<file path="src/rtl/dmem_arbiter.sv">
// dmem_arbiter
// Shares the single data-RAM port between the core load/store path and a
// debug/host port. The core normally wins. A starvation counter forces a
// debug slot after STARVE_LIMIT denied cycles. A halt mode gives debug
// exclusive use of the RAM while the core is held stalled.
//
// Ports
//   clk_sys, rst         : clock, synchronous active-high reset
//   i_core_*             : core request (wen/ren/addr/wdata)
//   o_core_rdata/stall   : read data to core, core-not-taken indication
//   i_dbg_req/we/addr/wdata : debug request, held until o_dbg_gnt
//   o_dbg_gnt            : debug access issued this cycle
//   o_dbg_rvalid/rdata   : debug read return, one cycle after a read grant
//   i_dbg_halt, o_halted : exclusive debug ownership request / status
//   o_mem_*, i_mem_rdata : RAM port (synchronous read, one-cycle latency)
module dmem_arbiter #(
  parameter int DATA_W       = 32,
  parameter int ADDR_W       = 13,
  parameter int STARVE_LIMIT = 8,
  parameter int CNT_W        = 4
) (
  input  logic              clk_sys,
  input  logic              rst,
  input  logic              i_core_wen,
  input  logic              i_core_ren,
  input  logic [31:0]       i_core_addr,
  input  logic [DATA_W-1:0] i_core_wdata,
  output logic [DATA_W-1:0] o_core_rdata,
  output logic              o_core_stall,
  input  logic              i_dbg_req,
  input  logic              i_dbg_we,
  input  logic [31:0]       i_dbg_addr,
  input  logic [DATA_W-1:0] i_dbg_wdata,
  output logic              o_dbg_gnt,
  output logic              o_dbg_rvalid,
  output logic [DATA_W-1:0] o_dbg_rdata,
  input  logic              i_dbg_halt,
  output logic              o_halted,
  output logic              o_mem_wen,
  output logic [ADDR_W-1:0] o_mem_addr,
  output logic [DATA_W-1:0] o_mem_wdata,
  input  logic [DATA_W-1:0] i_mem_rdata
);

  typedef enum logic [1:0] {RUN, FORCE, HALT} state_e;
  typedef enum logic [1:0] {OWN_NONE, OWN_CORE, OWN_DBG} owner_e;

  localparam logic [CNT_W-1:0] LIMIT = CNT_W'(STARVE_LIMIT);

  state_e           state_q, state_d;
  owner_e           rdOwner_q, rdOwner_d;
  logic [CNT_W-1:0] scnt_q, scnt_d;
  logic             halted_q;

  logic coreReq;
  logic coreGnt;
  logic dbgGnt;
  logic coreStall;
  logic unusedAddrBits;

  assign coreReq = i_core_wen | i_core_ren;

  // Only the low ADDR_W address bits reach the RAM.
  assign unusedAddrBits = ^{i_core_addr[31:ADDR_W], i_dbg_addr[31:ADDR_W]};

  // Grant decision. Nothing is granted while reset is held so the RAM
  // cannot be written and outputs sit at their idle values. In FORCE a
  // dropped debug request leaves the slot to the core.
  always_comb begin
    coreGnt   = 1'b0;
    dbgGnt    = 1'b0;
    coreStall = 1'b0;
    if (!rst) begin
      case (state_q)
        RUN: begin
          coreGnt = coreReq;
          dbgGnt  = !coreReq && i_dbg_req;
        end
        FORCE: begin
          dbgGnt    = i_dbg_req;
          coreStall = coreReq && i_dbg_req;
          coreGnt   = coreReq && !i_dbg_req;
        end
        HALT: begin
          dbgGnt    = i_dbg_req;
          coreStall = coreReq;
        end
        default: begin
          coreGnt = 1'b0;
        end
      endcase
    end
  end

  // Next state and starvation count. The counter only runs in RUN; a
  // pending forced slot takes priority over halt entry so FORCE always
  // completes before HALT.
  always_comb begin
    state_d = state_q;
    scnt_d  = '0;
    case (state_q)
      RUN: begin
        if (i_dbg_req && !dbgGnt) begin
          scnt_d = (scnt_q == LIMIT) ? LIMIT : scnt_q + 1'b1;
        end
        if (scnt_d == LIMIT) begin
          state_d = FORCE;
        end else if (i_dbg_halt) begin
          state_d = HALT;
        end
      end
      FORCE:   state_d = i_dbg_halt ? HALT : RUN;
      HALT:    state_d = i_dbg_halt ? HALT : RUN;
      default: state_d = RUN;
    endcase
  end

  // Remember who issued a read so the return can be flagged next cycle.
  // A core access with both enables set is a write and returns nothing.
  always_comb begin
    rdOwner_d = OWN_NONE;
    if (dbgGnt && !i_dbg_we) begin
      rdOwner_d = OWN_DBG;
    end else if (coreGnt && !i_core_wen) begin
      rdOwner_d = OWN_CORE;
    end
  end

  // RAM port mux. Write data is only driven for writes; an idle port
  // presents all zeros.
  always_comb begin
    o_mem_wen   = 1'b0;
    o_mem_addr  = '0;
    o_mem_wdata = '0;
    if (dbgGnt) begin
      o_mem_wen  = i_dbg_we;
      o_mem_addr = i_dbg_addr[ADDR_W-1:0];
      if (i_dbg_we) begin
        o_mem_wdata = i_dbg_wdata;
      end
    end else if (coreGnt) begin
      o_mem_wen  = i_core_wen;
      o_mem_addr = i_core_addr[ADDR_W-1:0];
      if (i_core_wen) begin
        o_mem_wdata = i_core_wdata;
      end
    end
  end

  // State registers; o_halted is registered from the next state so it
  // rises one cycle after i_dbg_halt.
  always_ff @(posedge clk_sys) begin
    if (rst) begin
      state_q   <= RUN;
      scnt_q    <= '0;
      rdOwner_q <= OWN_NONE;
      halted_q  <= 1'b0;
    end else begin
      state_q   <= state_d;
      scnt_q    <= scnt_d;
      rdOwner_q <= rdOwner_d;
      halted_q  <= (state_d == HALT);
    end
  end

  // Registered status is masked during reset so a read return in flight
  // when reset arrives is dropped immediately.
  assign o_dbg_rvalid = (rdOwner_q == OWN_DBG) && !rst;
  assign o_halted     = halted_q && !rst;
  assign o_dbg_gnt    = dbgGnt;
  assign o_core_stall = coreStall;
  assign o_core_rdata = i_mem_rdata;
  assign o_dbg_rdata  = i_mem_rdata;

endmodule

</file>
<file path="config.mk">
export PLATFORM = asap7
export DESIGN_NAME = dmem_arbiter
export DESIGN_NICKNAME = d
export VERILOG_FILES = /design/src/rtl/dmem_arbiter.sv
export SDC_FILE = /design/constraint.sdc
export NUM_CORES = 1
export LEC_CHECK = 0
export BUFFER_PORTS_ARGS = -buffer_cell BUFx2_ASAP7_75t_R
export CORE_ASPECT_RATIO = 0.7
export CORE_MARGIN = 1
export CORE_UTILIZATION = 28
export CORNER = BC
export CTS_BUF_LIST = BUFx4_ASAP7_75t_R
export DETAILED_ROUTE_END_ITERATION = 6
export GPL_TIMING_DRIVEN = 0
export PLACE_DENSITY = 0.83
export REMOVE_ABC_BUFFERS = 1
export SKIP_LAST_GASP = 1
export SYNTH_ARGS = -nofsm -noshare
export SYNTH_HDL_FRONTEND = slang
export SYNTH_SLANG_ARGS = --single-unit
</file>
<file path="constraint.sdc">
# times in ps, capacitances in fF
create_clock -name clk_sys -period 338 [get_ports clk_sys]
set_input_delay 101.4 -clock clk_sys [delete_from_list [all_inputs] [get_ports clk_sys]]
set_output_delay 101.4 -clock clk_sys [all_outputs]
set_load 1 [all_outputs]
</file>
# After elaboration in Yosys (flattened, before gate mapping)
# Index checks and enable logic that the tools add are counted.
dict set report op_classes {
  eq_ne 6
  n_addsub 1
  n_bitwise 2
  n_mux 23
  reduce_logical 18
}
# operator count
set op_table {}
lappend op_table {{32-bit two-way mux} 4}
lappend op_table {{13-bit two-way mux} 2}
lappend op_table {{4-bit two-way mux} 3}
lappend op_table {{4-bit equality test, second input constant} 2}
lappend op_table {{1-bit logical AND} 8}
lappend op_table {{2-bit two-way mux} 4}
lappend op_table {{2-bit equality test, second input constant} 3}
lappend op_table {{1-bit zero test} 6}
lappend op_table {{1-bit two-way mux} 6}
lappend op_table {{1-bit one-hot mux with 2 select lines} 3}
lappend op_table {{2-bit OR reduction} 3}
lappend op_table {{4-bit by 1-bit adder with 4-bit output, second input constant} 1}
lappend op_table {{2-bit one-hot mux with 2 select lines} 1}
lappend op_table {{2-bit by 1-bit equality test with 1-bit output, second input constant} 1}
lappend op_table {{2-bit zero test} 1}
lappend op_table {{1-bit NOT} 1}
lappend op_table {{1-bit OR} 1}
dict set report totals {
  regBits 9
  output_inout_bits 114
  word_cells 55
  in_bits 167
}

# Depth between registers and ports, before layout
# Gate-level depths: netlist (run 1).
dict set report depth {
  ltp_word 13
  ltp_mapped 6
  depth_no_buf 4
}

# Least setup slack after synthesis (run 1)
# No wires, ideal clock.
dict set report synth_timing {
  kind {input-to-output}
  start {in i_core_wen}
  end {out o_mem_wdata[26]}
  path_buffers 2
  t_required_ps 236.6
  arrival_time_ps 216.4
  setup_slack_ps 20.2
  stages 6
  path_cell_list {OA211x2 -> OR4x2 -> INVx3 -> BUFx12f -> BUFx12f -> AO32x2}
}
dict set report synth_via {
  elab_chain_cells 6
  word_cells_on_any_way 11
  cone_classes {mux (7); bitwise (1); reduce/logical (3)}
}
# element line
set synth_rtl {}
lappend synth_rtl {{start, declared} 24} ;# input logic i_core_wen,
lappend synth_rtl {{1-bit OR} 61} ;# assign coreReq = i_core_wen | i_core_ren;
lappend synth_rtl {{1-bit logical AND / 1-bit zero test (equally long branches)} {82, 77}}
lappend synth_rtl {{1-bit one-hot mux with 2 select lines / 1-bit logical AND (equally long branches)} {74, 77}}
lappend synth_rtl {{1-bit two-way mux / 1-bit one-hot mux with 2 select lines (equally long branches)} {73, 74}}
lappend synth_rtl {{32-bit two-way mux / 1-bit two-way mux (equally long branches)} {141, 73}}
lappend synth_rtl {{32-bit two-way mux (*)} 135} ;# if (dbgGnt) begin
lappend synth_rtl {{end, declared} 41} ;# output logic [DATA_W-1:0] o_mem_wdata,
# Mark *: on every way between the ends. The rest lies on a longest branch, timed or not.

# Worst setup path in the final report (run 1)
dict set report layout_timing {
  start {in i_core_ren}
  end {out o_mem_wdata[29]}
}
dict set report layout_via {
  elab_chain_cells 6
  word_cells_on_any_way 10
  cone_classes {mux (6); bitwise (1); reduce/logical (3)}
}
# element line
set layout_rtl {}
lappend layout_rtl {{start, declared} 25} ;# input logic i_core_ren,
lappend layout_rtl {{1-bit OR (*)} 61}
lappend layout_rtl {{1-bit logical AND / 1-bit zero test (equally long branches)} {82, 77}}
lappend layout_rtl {{1-bit one-hot mux with 2 select lines / 1-bit logical AND (equally long branches)} {74, 77}}
lappend layout_rtl {{1-bit two-way mux / 1-bit one-hot mux with 2 select lines (equally long branches)} {73, 74}}
lappend layout_rtl {{32-bit two-way mux / 1-bit two-way mux (equally long branches)} {141, 73}}
lappend layout_rtl {{32-bit two-way mux (*)} 135}
# Marked as above.

==> impl_metrics.json, run 1 <==
{
  "yosysMostFrequentCell": "BUFx2",
  "die_y_um": 8.73,
  "core_area_um2": 61.9,
  "die_x_um": 11.6,
  "io_pins": 281,
  "synth_cell_types": 22,
  "drive_gt1_share_pct": 79.1,
  "cts_max_level": 1,
  "gr-usage-m2_pct": 15.9,
  "antenna-diode-count": 0,
  "clockPowerShare_pct": 23.1,
  "multi_input_comb_area_um2": 9.43,
  "r2r_slack_ps": 157,
  "status": "finished, final reports clean",
  "min_period_over_period_pct": 100,
  "switchingPower_mw": 0.0423,
  "pwr-share-comb_pct": 51.1,
  "whs_ps": 48.0,
  "crit_arrival_ps": 236,
  "synthFlopType": "DFFHQNx1",
  "cts.sinks": 8,
  "overflow": 0,
  "synth_warnings": 1,
  "area_growth_pct": 42.9,
  "cp_max_fo": 6,
  "powerDensity_mw_per_mm2": 5670,
  "clk_pin_slew_ps": 9,
  "drt-initial-drc-count": 70,
  "grt_first_pass_wirelength_mm": 1.34,
  "setup_viol": 0,
  "vdd_ir_drop_max_mv": 0.971,
  "yosysTopAreaCellShare_pct": 29.0,
  "yosysSeqAreaShare_pct": 12.9,
  "fin_ws_ps": 0.138,
  "wl_m2_um": 249,
  "synth_top_cell_by_area": "BUFx2",
  "start_kind": "primary input",
  "final_area_um2": 25.9,
  "worst_pin_slew_ps": 82.1,
  "wl_m4_um": 258,
  "root_buffer": "BUFx4",
  "pre_cts_ws_ps": -46.2,
  "syn_inst": 171,
  "grt.busiest_layer": "M2",
  "cts_buffers": 3,
  "rsz0062_at_grt": "yes",
  "async_reset_ff_share_pct": 0,
  "worstPathRequired_ps": 237,
  "cts_hold_buf": 0,
  "period_needed_ps": 338,
  "start_util_pct": 29.2,
  "use_m3_pct": 12.0,
  "wl_mm": 1.03,
  "wl_m3_um": 261,
  "fin_util_pct": 41.8,
  "slew_headroom_pct": 74.3,
  "synth_area_per_cell_um2": 0.106,
  "viasPerCell": 7.33,
  "regArea_um2": 2.33,
  "cts_buffer_depth": 2,
  "reg2reg_from": "state_q[1]$_SDFF_PP0_",
  "pwr-share-seq_pct": 25.9,
  "io_buffers": 146,
  "dpl_cell_area_um2": 23.9,
  "syn-cell-area_um2": 18.1,
  "wl_per_cell_um": 3.41,
  "fillerInstances": 316,
  "gp_congestion": 0.597,
  "end_kind": "output port",
  "worstSetupEndpoint": "o_mem_wdata[29]",
  "m4_usage_pct": 13.4,
  "layout.nets": 423,
  "drc": 0,
  "p_int_mw": 0.104,
  "r2r_end": "state_q[0]$_SDFF_PP0_",
  "place_hpwl_um": 824,
  "grt_pass1_vias": 2088,
  "swShare_pct": 28.8,
  "synth_area_leaders": "BUFx2 29%, DFFHQNx1 13%, AO32x1 11%",
  "yosys-top-cells-count": "72 x BUFx2, 17 x AO32x1, 15 x AO32x2, 13 x AO22x2",
  "cts_tree": "built",
  "drt-pass1-iter-count": 3,
  "ys_ff_latch": 8,
  "vias": 2215,
  "leakage_nw": 16.2,
  "ff2ff_path_depth": 5,
  "ant_nets": 0,
  "grt_use_total_pct": 11.1,
  "crit_start": "i_core_ren",
  "clk_latency_ps": 35,
  "die_area_um2": 101,
  "worst_clock_skew_ps": 0.933,
  "fin_tns_setup_ps": 0,
  "hold_viol": 0,
  "critPathKind": "primary input to output port",
  "clock.fmax_ghz": 2.96,
  "slew_viol_final": 0,
  "hold_class": "register to register",
  "rows": 24,
  "grt_max_degree": 35,
  "cap_violations": 0
}
==> cell type report <==
| class | instances | area share [%] |
|---|---|---|
| timing repair buffer | 150 | 44.5 |
| multi-input combinational | 80 | 36.5 |
| sequential | 8 | 9.01 |
| tap | 48 | 5.41 |
| timing repair inverter | 5 | 1.86 |
| inverter | 8 | 1.63 |
| clock buffer | 3 | 1.18 |
==> worst min-delay path by stage <==
| stage | start | endpoint | slack, ps | cells past startpoint |
|---|---|---|---|---|
| final | scnt_q[3]$_SDFF_PP0_ | scnt_q[0]$_SDFF_PP0_ | 48 | 1 |
| after global routing | scnt_q[3]$_SDFF_PP0_ | scnt_q[0]$_SDFF_PP0_ | 50 | 1 |
| after CTS | scnt_q[3]$_SDFF_PP0_ | scnt_q[0]$_SDFF_PP0_ | 48 | 1 |
| after detailed placement | scnt_q[3]$_SDFF_PP0_ | scnt_q[0]$_SDFF_PP0_ | 48 | 1 |
| after global placement | scnt_q[3]$_SDFF_PP0_ | scnt_q[0]$_SDFF_PP0_ | 47 | 1 |
| after floorplan | scnt_q[3]$_SDFF_PP0_ | scnt_q[0]$_SDFF_PP0_ | 46 | 1 |
==> state kept, by name (all words and copies together), names as in the netlist <==
register / flops
scnt_q: 4
state_q: 2
rdOwner_q: 2
==> power by group through the flow <==
stage	combinational [mW]	sequential [mW]	clock, mW
2_1_floorplan	0.0243	0.0387	0
3_3_place_gp	0.0673	0.0388	0
3_5_place_dp	0.0677	0.0389	0
4_1_cts	0.0705	0.0380	0.0338
5_1_grt	0.0777	0.0380	0.0346
6_report	0.0749	0.0380	0.0338
==> critical path, stage by stage <==
cell,delay [ps]
BUFx4f,10
OA211x2,21
OR4x2,35
BUFx6f,21
INVx5,10
AO32x2,21
BUFx3,14
==> through the flow <==
step	instances	power (mW)
finish	302	0.147
global route	302	0.150
CTS	297	0.142
detailed placement	289	0.107
global placement	289	0.106
floorplan	95	0.0630
==> layout by cell type (no fill, tap or decap) <==
cell type and n:
AO22x2 13, AO32x2 15, AND3x2 1, BUFx4f 1, XOR2x2 1, AND4x1 2
AO32x1 17, AND3x4 2, NAND2x1 3, INVx3 1, INVx1 7, OR4x2 1
AO21x1 2, BUFx4 3, AND3x1 6, INVx6 2, NOR2x1 5, AOI21x1 1
OA21x2 2, OR2x2 1, BUFx6f 2, OA211x2 2, INVx4 1, DFFHQNx1 8
BUFx12f 1, OR3x1 1, INVx5 2, BUFx2 133, OAI21x1 1, AND2x2 4
BUFx3 13
==> kinds of logic after synthesis <==
family                 synth area share (%)
buffers and inverters                  36.9
AND/OR/NAND/NOR                        12.4
AO/OA/AOI/OAI                          37.0
flip-flops                             12.9
XOR/XNOR                              0.886
==> repair_timing <==
action,4_1_cts,5_1_grt
pin swaps,1,6
setup endpoints to repair,47,41
resized for setup,9,22
gates cloned,3,3
setup buffers,2,2
==> routing by layer <==
| layer | up-vias | share of wire [%] |
|---|---|---|
| M1 | 744 | - |
| M2 | 997 | 24 |
| M3 | 256 | 25 |
| M4 | 190 | 25 |
| M5 | 28 | 23 |
| M6 | 0 | 2.2 |
| M7 | - | 0 |
Power figures use the tool's default switching activity.
==> run 2: changes to the inputs <==
Settings changed: CTS_BUF_LIST BUFx4_ASAP7_75t_R to not set.
==> run 2 against run 1 <==
Effect of this change:
- the run now ends with setup timing unresolved
- via count grew 1.7%
- power is 6.0% lower
- count of clock-buffer cells in the layout is the same
- combinational power increased by 1%
- maximum frequency is 0.38% lower
- first-iteration DRC count rose by 13%
- largest cell class unchanged
- global-route usage hardly changed
- clock skew increased by 0.17 ps
- critical endpoint unchanged
- critical path depth unchanged
- utilization up 0.071 points
- final cell count rose by 0.33%
==> impl_metrics.json, run 2 (synthesis results as in run 1) <==
{
  "status": "complete, but fails checks",
  "violations": "setup timing",
  "regArea_um2": 2.33,
  "wl_mm": 1.04,
  "gp_congestion": 0.597,
  "vias": 2253,
  "cts_buffer_depth": 2,
  "dpl_cell_area_um2": 23.9,
  "ant_nets": 0,
  "die_y_um": 8.73,
  "fin_ws_ps": -1.13,
  "worst_clock_skew_ps": 1.11,
  "grt_use_total_pct": 11.1,
  "cts.sinks": 8,
  "grt_first_pass_wirelength_mm": 1.33,
  "drt-initial-drc-count": 79,
  "rsz0062_at_grt": "yes",
  "clock.fmax_ghz": 2.95,
  "period_needed_ps": 339,
  "viasPerCell": 7.44,
  "r2r_end": "state_q[0]$_SDFF_PP0_",
  "cp_max_fo": 6,
  "die_area_um2": 101,
  "clk_pin_slew_ps": 11,
  "overflow": 0,
  "drt-pass1-iter-count": 4,
  "worst_pin_slew_ps": 82.8,
  "r2r_slack_ps": 156,
  "start_kind": "primary input",
  "critPathKind": "primary input to output port",
  "crit_arrival_ps": 238,
  "clk_latency_ps": 28,
  "worstSetupEndpoint": "o_mem_wdata[29]",
  "area_growth_pct": 43.2,
  "grt_max_degree": 35,
  "final_cell_mix": "135 x BUFx2, 17 x AO32x1, 15 x AO32x2, 15 x BUFx3, 13 x AO22x2",
  "grt_pass1_vias": 2083,
  "slew_headroom_pct": 74.1,
  "drive_gt1_share_pct": 79.2,
  "vdd_ir_drop_max_mv": 1.02,
  "core_area_um2": 61.9,
  "die_x_um": 11.6,
  "drc": 0,
  "final_area_um2": 25.9,
  "cap_violations": 0,
  "cts_max_level": 1,
  "fillerInstances": 312,
  "powerDensity_mw_per_mm2": 5320,
  "crit_start": "i_core_ren",
  "wl_per_cell_um": 3.42,
  "cts_hold_buf": 0,
  "power_mw": 0.138,
  "hold_viol": 0,
  "min_period_over_period_pct": 100,
  "antenna-diode-count": 0,
  "final_common_cell": "BUFx2",
  "leakage_nw": 16.3,
  "setup_viol": 4,
  "cts_tree": "built",
  "end_kind": "output port",
  "slew_viol_final": 0,
  "hold_class": "register to register",
  "worstPathRequired_ps": 237,
  "start_util_pct": 29.2,
  "rows": 24,
  "root_buffer": "BUFx2",
  "largest_reg_flops": 4,
  "top_regs": "scnt_q (4), rdOwner_q (2), state_q (2)",
  "layout.nets": 424,
  "io_buffers": 146,
  "ff2ff_path_depth": 5,
  "largest-register": "scnt_q",
  "reg2reg_from": "state_q[1]$_SDFF_PP0_",
  "cts_buffers": 3,
  "place_hpwl_um": 824,
  "multi_input_comb_area_um2": 9.43,
  "io_pins": 281
}
-- run 2: changes by cell type in the layout (fill, tap and decap cells not counted) --
cell | before | now
INVx4 | 1 | 2
BUFx3 | 13 | 15
INVx6 | 2 | 3
BUFx4 | 3 | 0
INVx5 | 2 | 1
INVx3 | 1 | 0
BUFx2 | 133 | 135
-- run 2: worst min-delay path by stage --
stage          cells after the start              endpoint  slack [ps]                 start
2_1_floorplan                      1  scnt_q[0]$_SDFF_PP0_          46  scnt_q[3]$_SDFF_PP0_
3_3_place_gp                       1  scnt_q[0]$_SDFF_PP0_          47  scnt_q[3]$_SDFF_PP0_
3_5_place_dp                       1  scnt_q[0]$_SDFF_PP0_          48  scnt_q[3]$_SDFF_PP0_
4_1_cts                            1  scnt_q[0]$_SDFF_PP0_          48  scnt_q[3]$_SDFF_PP0_
5_1_grt                            1  scnt_q[0]$_SDFF_PP0_          50  scnt_q[3]$_SDFF_PP0_
6_report                           1  scnt_q[0]$_SDFF_PP0_          48  scnt_q[3]$_SDFF_PP0_
-- run 2: layout make-up --
type | count | share of cell area (%)
multi-input combinational | 80 | 36.4
sequential | 8 | 9.00
clock buffer | 3 | 0.844
tap | 48 | 5.40
timing repair inverter | 5 | 1.97
inverter | 8 | 1.63
timing repair buffer | 151 | 44.8
-- run 2: power by group --
group          leakage [nW]  internal [mW]  total, mW  switching [mW]
sequential             1.31         0.0367     0.0379         0.00117
clock                 0.130         0.0119     0.0244          0.0126
combinational          14.9         0.0469     0.0757          0.0288
total                  16.3         0.0955      0.138          0.0425
-- run 2: critical path, stage by stage --
cell,delay [ps]
BUFx4f,10
OA211x2,21
OR4x2,36
BUFx6f,21
INVx5,10
AO32x2,21
BUFx3,14
-- run 2: stage by stage --
stage	hold WS [ps]	setup slack [ps]	TNS [ps]	utilization, %	instances
detailed placement	47.8	-46.2	-1587	38.5	289
global placement	47.5	-45.2	-1548	38.5	289
finish	48.5	-1.13	-1.83	41.9	303
floorplan	45.8	9.68	0	-	95
global route	49.6	-2.12	-6.87	41.9	303
CTS	48.1	0.460	0	40.0	297
-- run 2: repair_timing --
action	4_1_cts	5_1_grt
setup buffers	2	3
setup endpoints to repair	47	44
endpoints found under the hold margin	0	0
pin swaps	1	8
cloned	3	3
gates resized for setup	9	25
-- run 2: per-layer routing --
metal	wire length (um)	vias to the layer above	GRT usage, %	share of wire (%)
M7	1	-	0	0.097
M6	22	8	2.53	2.1
M5	238	28	15.5	23
M4	259	189	13.4	25
M3	267	260	11.8	26
M2	248	1022	15.9	24
M1	-	746	-	-
==> run 3: changes to the inputs <==
--- a/constraint.sdc
+++ b/constraint.sdc
@@ -3,3 +3,3 @@
 set_input_delay 101.4 -clock clk_sys [delete_from_list [all_inputs] [get_ports clk_sys]]
 set_output_delay 101.4 -clock clk_sys [all_outputs]
-set_load 1 [all_outputs]
+set_load 5 [all_outputs]
==> run 3 against run 2 <==
Effect of this change:
- the flow now finishes without violations
- die area stayed put
- critical path depth stayed put
- combinational power is 33% higher
- clock power hardly changed
- clock skew is 0.20 ps higher
- sequential share of layout area is 0.42 points lower
- critical endpoint unchanged
- largest cell class unchanged
==> impl_metrics.json, run 3 (synthesis results as in run 1) <==
{
  "status": "finished, final reports clean",
  "placed_cells": 289,
  "setup_viol": 0,
  "power_mw": 0.164,
  "layout.nets": 424,
  "io_pins": 281,
  "min_from": "scnt_q[3]$_SDFF_PP0_",
  "place_hpwl_um": 824,
  "vdd_ir_drop_max_mv": 1.09,
  "wl_mm": 1.05,
  "vias": 2245,
  "fin_tns_setup_ps": 0,
  "critPathKind": "primary input to output port",
  "clk_pin_slew_ps": 11,
  "cp_max_fo": 6,
  "swShare_pct": 37.7,
  "crit_path_frequent_cell": "BUFx6f",
  "hold_viol": 0,
  "root_buffer": "BUFx2",
  "rows": 24,
  "grt_use_total_pct": 11.7,
  "cpPeakStageDelay_ps": 33,
  "overflow": 0,
  "cpMaxStageDelayCell": "OR4x2",
  "clock.fmax_ghz": 2.97,
  "wl_per_cell_um": 3.46,
  "r2r_end": "state_q[0]$_SDFF_PP0_",
  "gp_congestion": 0.597,
  "ff2ff_path_depth": 5,
  "antenna-diode-count": 0,
  "min_path_cells": 1,
  "ant_nets": 0,
  "slew_viol_final": 0,
  "cts_tree": "built",
  "cts_hold_buf": 0,
  "worst_clock_skew_ps": 1.31,
  "core_area_um2": 61.9,
  "die_area_um2": 101,
  "cts_max_level": 1,
  "final_common_cell": "BUFx2",
  "io_buffers": 146,
  "drc": 0,
  "cts_buffers": 3,
  "crit_start": "i_core_wen",
  "whs_ps": 48.6,
  "grt_pass1_vias": 2129,
  "largest_reg_flops": 4,
  "clockPowerShare_pct": 15.0,
  "cap_violations": 0,
  "hold_class": "register to register",
  "leakage_nw": 18.2,
  "grt_first_pass_wirelength_mm": 1.39,
  "cts_buffer_depth": 2,
  "final_cell_mix": "106 x BUFx2, 29 x BUFx3, 17 x AO32x1",
  "period_needed_ps": 337,
  "p_int_mw": 0.102,
  "start_kind": "primary input",
  "reg2reg_from": "state_q[1]$_SDFF_PP0_",
  "r2r_slack_ps": 159,
  "top_regs": "scnt_q (4), rdOwner_q (2), state_q (2)",
  "cts.sinks": 8,
  "path_cells": "BUFx12f, OA211x2, OR4x2, BUFx6f, INVx6, AO32x2, BUFx6f",
  "drt-pass1-iter-count": 2,
  "switchingPower_mw": 0.0617,
  "drive_gt1_share_pct": 79.2,
  "powerDensity_mw_per_mm2": 6030,
  "rsz0062_at_grt": "yes",
  "end_kind": "output port",
  "largest-register": "scnt_q",
  "die_y_um": 8.73,
  "worst_pin_slew_ps": 83.9,
  "pwr-share-seq_pct": 23.1,
  "area_growth_pct": 50.1,
  "clk_latency_ps": 28,
  "slew_headroom_pct": 73.8,
  "fin_cells": 303,
  "die_x_um": 11.6,
  "grt_max_degree": 35,
  "worstPathRequired_ps": 237,
  "start_util_pct": 29.2,
  "pwr-share-comb_pct": 61.9,
  "min_period_over_period_pct": 99.7,
  "viasPerCell": 7.41,
  "crit_arrival_ps": 236,
  "whs_endpoint": "scnt_q[0]$_SDFF_PP0_",
  "drt-initial-drc-count": 78
}
-- run 3: changes by cell type in the layout (fill, tap and decap cells not counted) --
cell and delta:
BUFx2 -29, BUFx3 +14, BUFx6f +13, BUFx4f +2, INVx5 -1, INVx6 +1
-- run 3: final cells by class --
type	count	area, um2
clock buffers	3	0.219
fillers	321	34.8
inverters	8	0.423
multi-input cells	80	9.43
flip-flops and latches	8	2.33
well taps	48	1.40
repair buffers	151	12.8
repair inverters	5	0.525
-- run 3: worst max-delay path by stage --
stage | to | slack (ps) | depth (start not counted)
6_report | o_mem_wdata[29] | 1 | 7
5_1_grt | o_mem_wdata[29] | -1 | 7
3_3_place_gp | o_mem_wdata[26] | -51 | 6
2_1_floorplan | o_mem_wdata[16] | 1 | 4
3_5_place_dp | o_mem_wdata[26] | -52 | 6
4_1_cts | o_mem_wdata[29] | 0.7 | 7
-- run 3: layer usage --
metal	global-route usage [%]	vias up	routed length (um)
M1	-	746	-
M2	17.6	1039	265
M3	12.9	243	271
M4	13.5	193	251
M5	15.5	22	236
M6	2.53	2	21
M7	0	-	0
-- run 3: timing repair --
action	in CTS	in global routing
setup buffers	2	3
resized for setup	67	25
pin swaps	4	3
gates cloned	6	0
setup endpoints to repair	47	44
-- run 3: power groups by stage --
stage,Sequential (mW),Clock [mW],Combinational [mW]
5_1_grt,0.0379,0.0254,0.104
3_3_place_gp,0.0388,0,0.0860
6_report,0.0379,0.0245,0.101
2_1_floorplan,0.0387,0,0.0426
3_5_place_dp,0.0389,0,0.0863
4_1_cts,0.0378,0.0245,0.0972
-- run 3: stage by stage --
stage | instance area [um2] | setup slack [ps] | util, %
6_report | 27.2 | 1.03 | 43.9
5_1_grt | 27.2 | -1.46 | 43.9
4_1_cts | 26.3 | 0.714 | 42.5
3_5_place_dp | 23.9 | -52.3 | 38.5
3_3_place_gp | 23.9 | -51.4 | 38.5
2_1_floorplan | 11.8 | 1.45 | -
-- run 3: worst max-delay path: cells and delay by family --
| family | cells | cell delay (ps) |
|---|---|---|
| AO/OA/AOI/OAI | 2 | 43 |
| buffers and inverters | 4 | 54 |
| AND/OR/NAND/NOR | 1 | 33 |
